[src/rtl/hex_parse_pkg.sv]
// hex_parse_pkg: shared ASCII constants, error codes and FSM encoding for the hex word parser.
package hex_parse_pkg;

    localparam logic [7:0] CH_0     = 8'h30;
    localparam logic [7:0] CH_9     = 8'h39;
    localparam logic [7:0] CH_UA    = 8'h41;
    localparam logic [7:0] CH_UF    = 8'h46;
    localparam logic [7:0] CH_LA    = 8'h61;
    localparam logic [7:0] CH_LF    = 8'h66;
    localparam logic [7:0] CH_SP    = 8'h20;
    localparam logic [7:0] CH_CR    = 8'h0D;
    localparam logic [7:0] CH_NL    = 8'h0A;
    localparam logic [7:0] CH_COMMA = 8'h2C;

    typedef enum logic [1:0] {
        ERR_OK       = 2'd0,
        ERR_BADCHAR  = 2'd1,
        ERR_OVERFLOW = 2'd2
    } err_e;

    typedef enum logic [1:0] {
        IDLE = 2'd0,
        ACC  = 2'd1,
        SKIP = 2'd2
    } state_e;

endpackage

[src/rtl/hex_char_class.sv]
// hex_char_class: classifies one ASCII character as hex digit (with its nibble) or word delimiter.
module hex_char_class
    import hex_parse_pkg::*;
#(
    parameter int ALLOW_LOWER = 1
) (
    input  logic [7:0] ch,
    output logic [3:0] nibble,
    output logic       is_digit,
    output logic       is_delim
);

    logic is_num;
    logic is_up;
    logic is_lo;

    assign is_num   = (ch >= CH_0) && (ch <= CH_9);
    assign is_up    = (ch >= CH_UA) && (ch <= CH_UF);
    assign is_lo    = (ALLOW_LOWER != 0) && (ch >= CH_LA) && (ch <= CH_LF);
    assign is_digit = is_num | is_up | is_lo;
    assign is_delim = (ch == CH_SP) | (ch == CH_CR) | (ch == CH_NL) | (ch == CH_COMMA);
    // 'A'..'F' and 'a'..'f' both have low nibble 1..6, so +9 maps them to 10..15
    assign nibble   = is_num ? ch[3:0] : ch[3:0] + 4'd9;

endmodule

[src/rtl/hex_word_parser.sv]
// hex_word_parser: streams ASCII hex characters into words, emitting value, digit count and error status.
module hex_word_parser
    import hex_parse_pkg::*;
#(
    parameter int NUM_DIGITS  = 8,
    parameter int AUTO_EMIT   = 1,
    parameter int ALLOW_LOWER = 1
) (
    input  logic                               CLK,
    input  logic                               RST_N,
    input  logic                               iCLR,
    input  logic [7:0]                         iCHAR,
    input  logic                               iVALID,
    output logic                               oREADY,
    output logic                               oVALID,
    input  logic                               iREADY,
    output logic [4*NUM_DIGITS-1:0]            oD,
    output logic [$clog2(NUM_DIGITS+1)-1:0]    oDIGITS,
    output logic [1:0]                         oERR
);

    localparam int DATA_WIDTH = 4 * NUM_DIGITS;
    localparam int CW         = $clog2(NUM_DIGITS + 1);

    state_e                state, state_n;
    err_e                  code, code_n, emit_err;
    logic [DATA_WIDTH-1:0] acc, acc_n, acc_sh, emit_d;
    logic [CW-1:0]         cnt, cnt_n, cnt_inc, emit_cnt;
    logic [3:0]            nibble;
    logic                  is_digit, is_delim, take, emit;

    hex_char_class #(.ALLOW_LOWER(ALLOW_LOWER)) u_class (
        .ch       (iCHAR),
        .nibble   (nibble),
        .is_digit (is_digit),
        .is_delim (is_delim)
    );

    assign oREADY  = ~oVALID | iREADY;
    assign take    = iVALID & oREADY;
    assign acc_sh  = {acc[DATA_WIDTH-5:0], nibble};
    assign cnt_inc = cnt + CW'(1);

    always_comb begin
        state_n  = state;
        acc_n    = acc;
        cnt_n    = cnt;
        code_n   = code;
        emit     = 1'b0;
        emit_d   = '0;
        emit_cnt = '0;
        emit_err = ERR_OK;
        if (take) begin
            case (state)
                IDLE: begin
                    if (is_digit) begin
                        acc_n   = DATA_WIDTH'(nibble);
                        cnt_n   = CW'(1);
                        state_n = ACC;
                    end else if (!is_delim) begin
                        code_n  = ERR_BADCHAR;
                        state_n = SKIP;
                    end
                end
                ACC: begin
                    if (is_digit && cnt == CW'(NUM_DIGITS)) begin
                        code_n  = ERR_OVERFLOW;
                        state_n = SKIP;
                    end else if (is_digit && AUTO_EMIT != 0 && cnt_inc == CW'(NUM_DIGITS)) begin
                        emit     = 1'b1;
                        emit_d   = acc_sh;
                        emit_cnt = cnt_inc;
                        acc_n    = '0;
                        cnt_n    = '0;
                        state_n  = IDLE;
                    end else if (is_digit) begin
                        acc_n = acc_sh;
                        cnt_n = cnt_inc;
                    end else if (is_delim) begin
                        emit     = 1'b1;
                        emit_d   = acc;
                        emit_cnt = cnt;
                        acc_n    = '0;
                        cnt_n    = '0;
                        state_n  = IDLE;
                    end else begin
                        code_n  = ERR_BADCHAR;
                        state_n = SKIP;
                    end
                end
                SKIP: begin
                    if (is_delim) begin
                        emit     = 1'b1;
                        emit_err = code;
                        code_n   = ERR_OK;
                        acc_n    = '0;
                        cnt_n    = '0;
                        state_n  = IDLE;
                    end
                end
                default: state_n = IDLE;
            endcase
        end
    end

    always_ff @(posedge CLK or negedge RST_N) begin
        if (!RST_N) begin
            state   <= IDLE;
            acc     <= '0;
            cnt     <= '0;
            code    <= ERR_OK;
            oVALID  <= 1'b0;
            oD      <= '0;
            oDIGITS <= '0;
            oERR    <= ERR_OK;
        end else if (iCLR) begin
            state  <= IDLE;
            acc    <= '0;
            cnt    <= '0;
            code   <= ERR_OK;
            oVALID <= 1'b0;
        end else begin
            state <= state_n;
            acc   <= acc_n;
            cnt   <= cnt_n;
            code  <= code_n;
            // result registers only change on emission so they hold under backpressure
            if (emit) begin
                oVALID  <= 1'b1;
                oD      <= emit_d;
                oDIGITS <= emit_cnt;
                oERR    <= emit_err;
            end else if (iREADY) begin
                oVALID <= 1'b0;
            end
        end
    end

endmodule

[config.mk]
export PLATFORM = asap7
export DESIGN_NAME = hex_word_parser
export DESIGN_NICKNAME = d
export VERILOG_FILES = /design/src/rtl/hex_parse_pkg.sv /design/src/rtl/hex_char_class.sv /design/src/rtl/hex_word_parser.sv
export SDC_FILE = /design/constraint.sdc
export NUM_CORES = 1
export LEC_CHECK = 0
export ABC_AREA = 0
export BUFFER_PORTS_ARGS = -buffer_cell BUFx2_ASAP7_75t_R
export CORE_MARGIN = 0.75
export CORE_UTILIZATION = 54
export CORNER = TC
export CTS_CLUSTER_DIAMETER = 30
export CTS_CLUSTER_SIZE = 10
export DETAILED_ROUTE_END_ITERATION = 7
export PLACE_DENSITY = 0.78
export SLEW_MARGIN = 10
export SYNTH_ARGS = -nofsm -noshare
export SYNTH_HDL_FRONTEND = slang
export SYNTH_HIERARCHICAL = 1
export SYNTH_MINIMUM_KEEP_SIZE = 0
export SYNTH_SLANG_ARGS = --single-unit
[constraint.sdc]
# times in ps, capacitances in fF
create_clock -name CLK -period 445 [get_ports CLK]
set_clock_uncertainty 10 [all_clocks]
set_input_delay 66.75 -clock CLK [delete_from_list [all_inputs] [get_ports CLK]]
set_output_delay 66.75 -clock CLK [all_outputs]
set_load 1 [all_outputs]
# Word-level counts from Yosys, hierarchy flattened

Index checks and enable logic that the tools add are counted.

Register bits after elaboration: 79
Bits in latches: 0
Memory bits (writable): 0
Bits in read-only memories: 0
Output and inout bits: 40
Logic and storage cells: 110
Memories: 0

Add/subtract/negate cells: 2
Multiply operators: 0
Div/mod/pow operators: 0
Magnitude comparators: 6
Equal/unequal tests: 14
Shift operators: 0
Mux-type cells: 58
Bitwise logic cells: 9
Reductions and logical operators: 13

Operators by type and width:

| cell                | count |
|---|---|
| $mux 32             | 13 |
| $pmux 32 s3         | 1 |
| $mux 4              | 14 |
| $mux 2              | 18 |
| $eq 8x4->1 const B  | 2 |
| $eq 8x6->1 const B  | 2 |
| $ge 8x7->1 const B  | 2 |
| $le 8x7->1 const B  | 2 |
| $pmux 2 s3          | 2 |
| $pmux 4 s3          | 1 |
| $reduce_and 4->1    | 3 |
| $ne 3x3->1 const B  | 3 |
| $eq 4x4->1 const B  | 2 |
| $ge 8x6->1 const B  | 1 |
| $le 8x6->1 const B  | 1 |
| $mux 1              | 8 |
| $ne 4x4->1 const B  | 2 |
| $or 1x1->1          | 6 |
| $logic_and 1x1->1   | 5 |
| $ne 5x5->1 const B  | 1 |
| $add 4x1->4 const B | 1 |
| $add 4x4->4 const B | 1 |
| $reduce_bool 4->1   | 1 |
| $reduce_bool 3->1   | 1 |
| 8 further kinds     | 9 |

# Logic depth before layout (Yosys ltp)

Gate-level depths: netlist (run 1).

Word-level depth: 12
Depth in mapped cells: 14

# By module

Netlist (run 1), hierarchy kept.

By module, submodules not included:

| module          | instances | cells an instance | area an instance (µm²) | sequential area each (µm²) |
|---|---|---|---|---|
| hex_word_parser | 1         | 436               | 67.316                 | 29.947 |
| hex_char_class  | 1         | 37                | 3.558                  | 0.000 |

# Worst setup path after synthesis (run 1)

Ideal clock, no wire load.

Kind: input-to-reg
Start: in iCHAR[2]
End: reg oD[15]
Library setup time: 27.8 ps
Arrival: 402.8 ps
Path slack: 4.3 ps
Stages on the path: 13
Cell sequence: BUFx2 AND2x2 AO32x1 AO21x1 AND3x1 BUFx3 INVx1 OR4x1 AND3x1 OR4x1 BUFx3 BUFx3 OAI22x1

Cells in the longest elaborated chain, start to end: 11
Elaborated cells on any way between the ends: 33
Those cells by class: order compare: 6; eq/ne: 4; mux: 12; bitwise: 5; reduce/logical: 6

Ends and longest elaborated chain:

| what                                            | RTL line                                     | source |
|---|---|---|
| from (decl)                                     | hex_word_parser.sv:12                        | `input logic [7:0] iCHAR,` |
| $eq 8x6->1 / $eq 8x4->1 (equally long branches) | hex_char_class.sv:21                         | `assign is_delim = (ch == CH_SP) \| (ch == CH_CR) \| (ch == CH_NL) \| (ch == CH_COMMA);` |
| $or 1x1->1 (2 in series)                        | hex_char_class.sv:21                         |  |
| $or 1x1->1 (*)                                  | hex_char_class.sv:21                         |  |
| via is_delim                                    | hex_word_parser.sv:30                        | `logic is_digit, is_delim, take, emit;` |
| $mux 1                                          | hex_word_parser.sv:79, hex_word_parser.sv:92 |  |
| $mux 1                                          | hex_word_parser.sv:76                        | `end else if (is_digit) begin` |
| $mux 1                                          | hex_word_parser.sv:69                        | `end else if (is_digit && AUTO_EMIT != 0 && cnt_inc == CW'(NUM_DIGITS)) begin` |
| $mux 1                                          | hex_word_parser.sv:66                        | `if (is_digit && cnt == CW'(NUM_DIGITS)) begin` |
| $pmux 1 s2                                      | hex_word_parser.sv:54                        | `case (state)` |
| $mux 1                                          | hex_word_parser.sv:53                        | `if (take) begin` |
| $reduce_and 2->1 (no line)                      | --                                           |  |
| to (signal assigned)                            | hex_word_parser.sv:130                       | `oD <= emit_d;` |
| to (decl)                                       | hex_word_parser.sv:17                        | `output logic [4*NUM_DIGITS-1:0] oD,` |

The timed path passes the listed nets; every way through them passes the cells marked *.
A chain may end at the register's enable or synchronous reset.

# Worst setup path after layout (run 1)

Start: in iCHAR[2]
End: reg acc[25]

Elaborated cells on any way between the ends: 30
Those cells by class: order compare: 6; eq/ne: 6; mux: 7; bitwise: 5; reduce/logical: 6

RTL lines:

| what                                                | RTL line                                     | source |
|---|---|---|
| $ge 8x6->1 (tied with other cells)                  | hex_char_class.sv:17                         | `assign is_num = (ch >= CH_0) && (ch <= CH_9);` |
| $logic_and 1x1->1 (on tied branches)                | hex_char_class.sv:17, hex_char_class.sv:18   |  |
| $or 1x1->1                                          | hex_char_class.sv:20                         | `assign is_digit = is_num \| is_up \| is_lo;` |
| $or 1x1->1 (*)                                      | hex_char_class.sv:20                         |  |
| via is_digit                                        | hex_word_parser.sv:30                        |  |
| $mux 32 / $logic_and 1x1->1 (equally long branches) | hex_word_parser.sv:76, hex_word_parser.sv:69 |  |
| $mux 32                                             | hex_word_parser.sv:69                        |  |
| $mux 32                                             | hex_word_parser.sv:66                        |  |
| $pmux 32 s3                                         | hex_word_parser.sv:54                        |  |
| $mux 32                                             | hex_word_parser.sv:53                        |  |
| $mux 32                                             | hex_word_parser.sv:116                       | `end else if (iCLR) begin` |
| to (signal assigned)                                | hex_word_parser.sv:124                       | `acc <= acc_n;` |
| to (decl)                                           | hex_word_parser.sv:27                        | `logic [DATA_WIDTH-1:0] acc, acc_n, acc_sh, emit_d;` |

The timed path passes the listed nets; every way through them passes the cells marked *. The select of a mux whose other input is x is not followed.

==> results.toml, run 1 <==
[place]
dp.cells = 662
gp_congestion = 0.530
portBuffers = 52
dpl_cell_area_um2 = 78.6
hpwl_um = 897

[timing]
max_freq_mhz = 2700
min_period_ps = 370
tns_ps = 0
rsz0062_at_grt = "false"
setup_viol = 0
hold_viol = 0
tightest_slew_ps = 140
slew_headroom = 0.561
min_period_over_period = 0.831
maxSlewViolCount = 0

[clocking]
path_clk_slew_ps = 22
clock_latency_ps = 64
cts_hold_buf = 0
cts_setup_buffers = 0
cts_tree = "done"
clock_path_buffers = 2
cts_buffers = 9
cts_root_buffer = "BUFx4"
h-tree-depth = 3
clock-sinks = 79
cts_resized = 0

[worst_setup_path]
start_kind = "primary input"
critPathRequiredTime_ps = 490
crit_buf_inv = 4
slowest_stage = "OR5x1"
arrival_ps = 414
end_kind = "flop"
critPathMaxStageDelay_ps = 61
crit_chain = "BUFx2 > OR2x2 > OAI22x1 > OR3x1 > AOI21x1 > INVx2 > OR5x1 > BUFx6f > NAND2x1 > OR3x1 > BUFx3 > OAI22x1"
crit_family = "simple AND/OR/NAND/NOR gates"
crit_type = "in -> reg"
path_max_fanout = 22

[job]
drv_cap = 0

[yosys]
syn_area_per_cell_um2 = 0.150
yosys_warnings = 33
synthTopCellsByArea = "DFFASRHQNx1 (42%), OAI22x1 (15%), OA22x2 (6.6%)"
synth_cells = 473
synth_area_um2 = 70.9
yosysUniqueCellTypes = 36
synth_largest_area_cell = "DFFASRHQNx1"
synth-seq-cells = 79
yosysTopAreaCellShare = 0.423
ys_seq_area_frac = 0.423

[floorplanning]
die_x_um = 13.0
rows = 42
start_util = 0.546
core_area_um2 = 130
die-area_um2 = 168
ios = 53
die_y_um = 13.0

[global_route]
grt_max_degree = 80
grt_pass1_vias = 4660
overflow = 0
track_usage = 0.0999
grt_pass1_wl_mm = 2.15

[layout]
finalCoreUtilization = 0.621
finish.instance_area_um2 = 80.6
syn_to_final_growth_pct = 13.7
diodes = 0
final.fill_count = 650
drive_gt1_frac = 0.322
final_nets = 602
final_cell_count_no_fill = 678

[power_and_ir_drop]
ir_drop_mv = 2.23
power_uw = 415
power_density_nw_per_um2 = 5150
leakagePower_uw = 0.0641

[routing]
antenna_left = 0
drt_first_pass_iters = 4
drt-wirelength-per-cell_um = 1.97
route.final.wire_length_mm = 1.34
via_per_inst = 7.50
drc = 0
drt_iter0_drc = 114
via_count = 5086

[worst_hold_path]
hp-class = "in -> async"

[status]
status = "finished, final reports clean"
[logic make-up after synthesis]
| kind of cell | after synthesis | synth area share |
|---|---|---|
| AOI/OAI and AO/OA | 192 | 0.354 |
| buffers and inverters | 104 | 0.0971 |
| and+or+nand+nor | 94 | 0.119 |
| DFF | 79 | 0.423 |
| xor gates and xnor gates | 3 | 0.00699 |
| other | 1 | 0.000617 |
[final timing paths]
| path | from | endpoint | slack (ps) | cells past startpoint |
|---|---|---|---|---|
| max in group asynchronous | RST_N | oD[10]$_DFFE_PN0P_ | 365 | 2 |
| hold reg to reg | oD[7]$_DFFE_PN0P_ | oD[7]$_DFFE_PN0P_ | 46 | 1 |
| setup / recovery | iCHAR[2] | acc[25]$_DFFE_PN0P_ | 75 | 12 |
| hold / removal | RST_N | oD[25]$_DFFE_PN0P_ | 18 | 2 |
| setup reg to reg | state[0]$_DFFE_PN0P_ | oD[9]$_DFFE_PN0P_ | 93 | 7 |
| min in group CLK | iCLR | state[0]$_DFFE_PN0P_ | 19 | 2 |
[registers in the layout, indices dropped and copies added (netlist names)]
name,count
acc,32
cnt,4
code,2
oD,32
oDIGITS,4
oERR,2
oVALID,1
state,2
[stage by stage]
stage	hold slack [ps]	worst slack, ps
finish	18.3	75.1
detailed placement	47.0	16.5
floorplan	35.6	4.33
global route	16.2	68.8
CTS	17.3	81.1
global placement	46.6	21.5
[power by group]
group	total, µW	internal, µW	leakage (µW)	switching (µW)
registers	181	169	0.0137	11.8
logic	84.0	36.4	0.0479	47.5
clock network	150	80.5	0.00255	69.7
total	415	286	0.0641	129
[metal layers]
metal / vias to the layer above / track usage / routed length (µm)
M7: - / 0 / 0
M6: 0 / 0 / 0
M5: 0 / 0.0301 / 38
M4: 42 / 0.0272 / 132
M3: 312 / 0.207 / 678
M2: 2859 / 0.223 / 486
M1: 1873 / - / -
[synth_stat cells]
cell type and n:
DFFASRHQNx1 79, OAI22x1 71, INVx1 57, OR3x1 49
OA21x2 43, OA22x2 32, BUFx2 25, AO21x1 13
BUFx3 11, NAND2x1 11, OAI21x1 9, NOR2x1 8
OA211x2 7, AND2x2 6, AND3x1 6, AOI21x1 5
BUFx4f 5, OR4x1 5, OA222x2 4, AOI211x1 3
BUFx6f 3, OR2x2 3, AND4x1 2, AO32x1 2
BUFx12f 2, OR5x1 2, AND5x1 1, AO211x2 1
AO221x2 1, AO31x2 1, INVx2 1, OR3x2 1
TIEHIx1 1, XNOR2x2 1, XOR2x1 1, XOR2x2 1
[placed cells by master, fill, tap and decap left out, types with 6 or more instances in the layout]
cell	n
DFFASRHQNx1	79
TIEHIx1	79
OAI22x1	71
INVx1	57
BUFx2	53
OR3x1	49
OA21x2	43
OA22x2	32
AO21x1	13
NAND2x1	11
BUFx3	11
BUFx6f	10
OAI21x1	9
BUFx4	9
NOR2x1	8
OA211x2	7
AND3x1	6
AND2x2	6
[final cells by class]
| class | count | area, µm² | share of cell area |
|---|---|---|---|
| multi-input cells | 289 | 34.0 | 0.422 |
| flip-flops and latches | 79 | 29.9 | 0.371 |
| repair buffers | 73 | 6.21 | 0.0770 |
| tie cells | 79 | 3.46 | 0.0429 |
| inverters | 58 | 2.55 | 0.0317 |
| well taps | 84 | 2.45 | 0.0304 |
| clock buffers | 15 | 1.92 | 0.0239 |
| clock inverters | 1 | 0.0729 | 0.000904 |
No activity file was read; power rests on OpenSTA's default activity.
==> run 2, diff against run 1 <==
--- a/config.mk
+++ b/config.mk
@@ -8,12 +8,12 @@
 export ABC_AREA = 0
 export BUFFER_PORTS_ARGS = -buffer_cell BUFx2_ASAP7_75t_R
 export CORE_MARGIN = 0.75
-export CORE_UTILIZATION = 54
+export CORE_UTILIZATION = 60
 export CORNER = TC
 export CTS_CLUSTER_DIAMETER = 30
 export CTS_CLUSTER_SIZE = 10
 export DETAILED_ROUTE_END_ITERATION = 7
-export PLACE_DENSITY = 0.78
+export PLACE_DENSITY = 0.82
 export SLEW_MARGIN = 10
 export SYNTH_ARGS = -nofsm -noshare
 export SYNTH_HDL_FRONTEND = slang
==> constraint.sdc (replaced) <==
# times in ps, capacitances in fF
create_clock -name CLK -period 350 [get_ports CLK]
set_clock_uncertainty 10 [all_clocks]
set_input_delay 52.5 -clock CLK [delete_from_list [all_inputs] [get_ports CLK]]
set_output_delay 52.5 -clock CLK [all_outputs]
set_load 1 [all_outputs]
==> run 2 against run 1 <==
Sequential cell count unchanged. Combinational power increased by 38%. Total power is 28% higher. Non-clock buffer count increased by 35. Wire length rose by 6.2%. Sequential power is 27% higher. Register-to-register slack got worse by 70 ps. Sequential share of layout area fell by 1.3 points. Largest cell class unchanged. Final cell count is 4.6% higher. Critical path type unchanged. Via count up 4.4%. Critical endpoint is now acc[8]$_DFFE_PN0P_.
==> results.toml, run 2 (same netlist as run 1, synthesis figures left out) <==
[timing]
slew_headroom = 0.525
tightest_slew_ps = 152
hold_viol = 0
min_period_ps = 344
max_freq_mhz = 2910
min_period_over_period = 0.983
rsz0062_at_grt = "false"
setup_viol = 0
maxSlewViolCount = 0

[floorplanning]
core_area_um2 = 117
rows = 40
die_y_um = 12.4
die-area_um2 = 153
start_util = 0.605
die_x_um = 12.4
ios = 53

[layout]
final_cell_count_no_fill = 709
final_cell_mix = "DFFASRHQNx1 (79), TIEHIx1 (79), OAI22x1 (71), INVx1 (56), BUFx2 (54)"
reg_top3 = "acc: 32 flops, oD: 32 flops"
drive_gt1_frac = 0.362
finalCoreUtilization = 0.712
diodes = 0
syn_to_final_growth_pct = 17.7
final_nets = 637
finish.instance_area_um2 = 83.4

[clocking]
clock-sinks = 79
clock_latency_ps = 64
h-tree-depth = 3
cts_setup_buffers = 0
cts_tree = "done"
cts_resized = 0
cts_buffers = 9
path_clk_slew_ps = 25
cts_root_buffer = "BUFx4"
clock_path_buffers = 2

[power_and_ir_drop]
p_clk_frac = 0.348
p_int_uw = 357
power_density_nw_per_um2 = 6350
p_switching_uw = 173
leakagePower_uw = 0.0690
pwr-share-seq = 0.432
ir_drop_mv = 4.02
p_comb_frac = 0.220
p_sw_frac = 0.326

[global_route]
grt_pass1_vias = 4844
overflow = 0
track_usage = 0.116
grt_pass1_wl_mm = 2.30
grt_max_degree = 51

[worst_setup_path]
crit_type = "in -> reg"
critPathRequiredTime_ps = 383
path_max_fanout = 45
end_kind = "flop"
start_kind = "primary input"
arrival_ps = 377

[routing]
drt_first_pass_iters = 2
route.final.wire_length_mm = 1.42
via_count = 5309
drt_iter0_drc = 173
antenna_left = 0
drt-wirelength-per-cell_um = 2.00
via_per_inst = 7.49
drc = 0

[worst_hold_path]
hp-class = "in -> reg"

[place]
portBuffers = 52
dpl_cell_area_um2 = 81.5
dp.cells = 692
hpwl_um = 994
gp_congestion = 0.542

[job]
drv_cap = 0

[status]
status = "finished, final reports clean"
-- run 2: path summary, 6_finish.rpt --
check	startpoint	to	slack, ps	cells past startpoint
max	iCHAR[0]	acc[8]$_DFFE_PN0P_	6	10
min	iREADY	oVALID$_DFFE_PN0P_	5	3
max reg2reg	state[0]$_DFFE_PN0P_	oD[13]$_DFFE_PN0P_	22	6
min reg2reg	oD[3]$_DFFE_PN0P_	oD[3]$_DFFE_PN0P_	46	1
max in group asynchronous	RST_N	oD[10]$_DFFE_PN0P_	215	3
min in group asynchronous	RST_N	oD[9]$_DFFE_PN0P_	11	2
-- run 2: layer usage --
metal / track usage / routed length [µm] / vias up
M1: - / - / 1942
M2: 0.271 / 496 / 2947
M3: 0.242 / 744 / 382
M4: 0.0290 / 149 / 38
M5: 0.0262 / 29 / 0
M6: 0 / 0 / 0
M7: 0 / 0 / -
-- run 2: power by group through the flow --
stage                     logic [µW]  registers [µW]  clock network, µW
after global routing             122             230                193
after global placement           114             235                  0
after floorplan                 84.8             233                  0
final                            116             229                184
after detailed placement         116             235                  0
after CTS                        116             229                184
-- run 2: area by class of cell --
class                   count  area (µm²)
clock buffers              13        1.60
clock inverters             3       0.262
fillers                   605        33.8
inverters                  58        2.58
multi-input cells         289        34.1
flip-flops and latches     79        29.9
well taps                  80        2.33
tie cells                  79        3.46
repair buffers            108        9.20
-- run 2: what timing repair did --
action,CTS,global route
endpoints found under the hold margin,1,0
endpoints found under the setup margin,0,0
hold buffers,1,0
-- run 2: stage by stage --
step	total power [µW]	setup slack [ps]	hold slack [ps]	setup TNS, ps
after CTS	529	12.1	5.53	0
after global placement	349	-50.4	46.2	-3561
after detailed placement	351	-56.3	46.8	-3936
final	530	5.99	5.43	0
after floorplan	318	-51.3	21.3	-2855
after global routing	545	3.50	3.17	0
-- run 2: critical path: stages --
cell and delay [ps]:
BUFx2 27, XOR2x1 29, AO32x1 31, AO21x1 21, AND3x1 23, BUFx3 54
OR3x1 46, OA21x2 34, BUFx3 30, OAI22x1 18
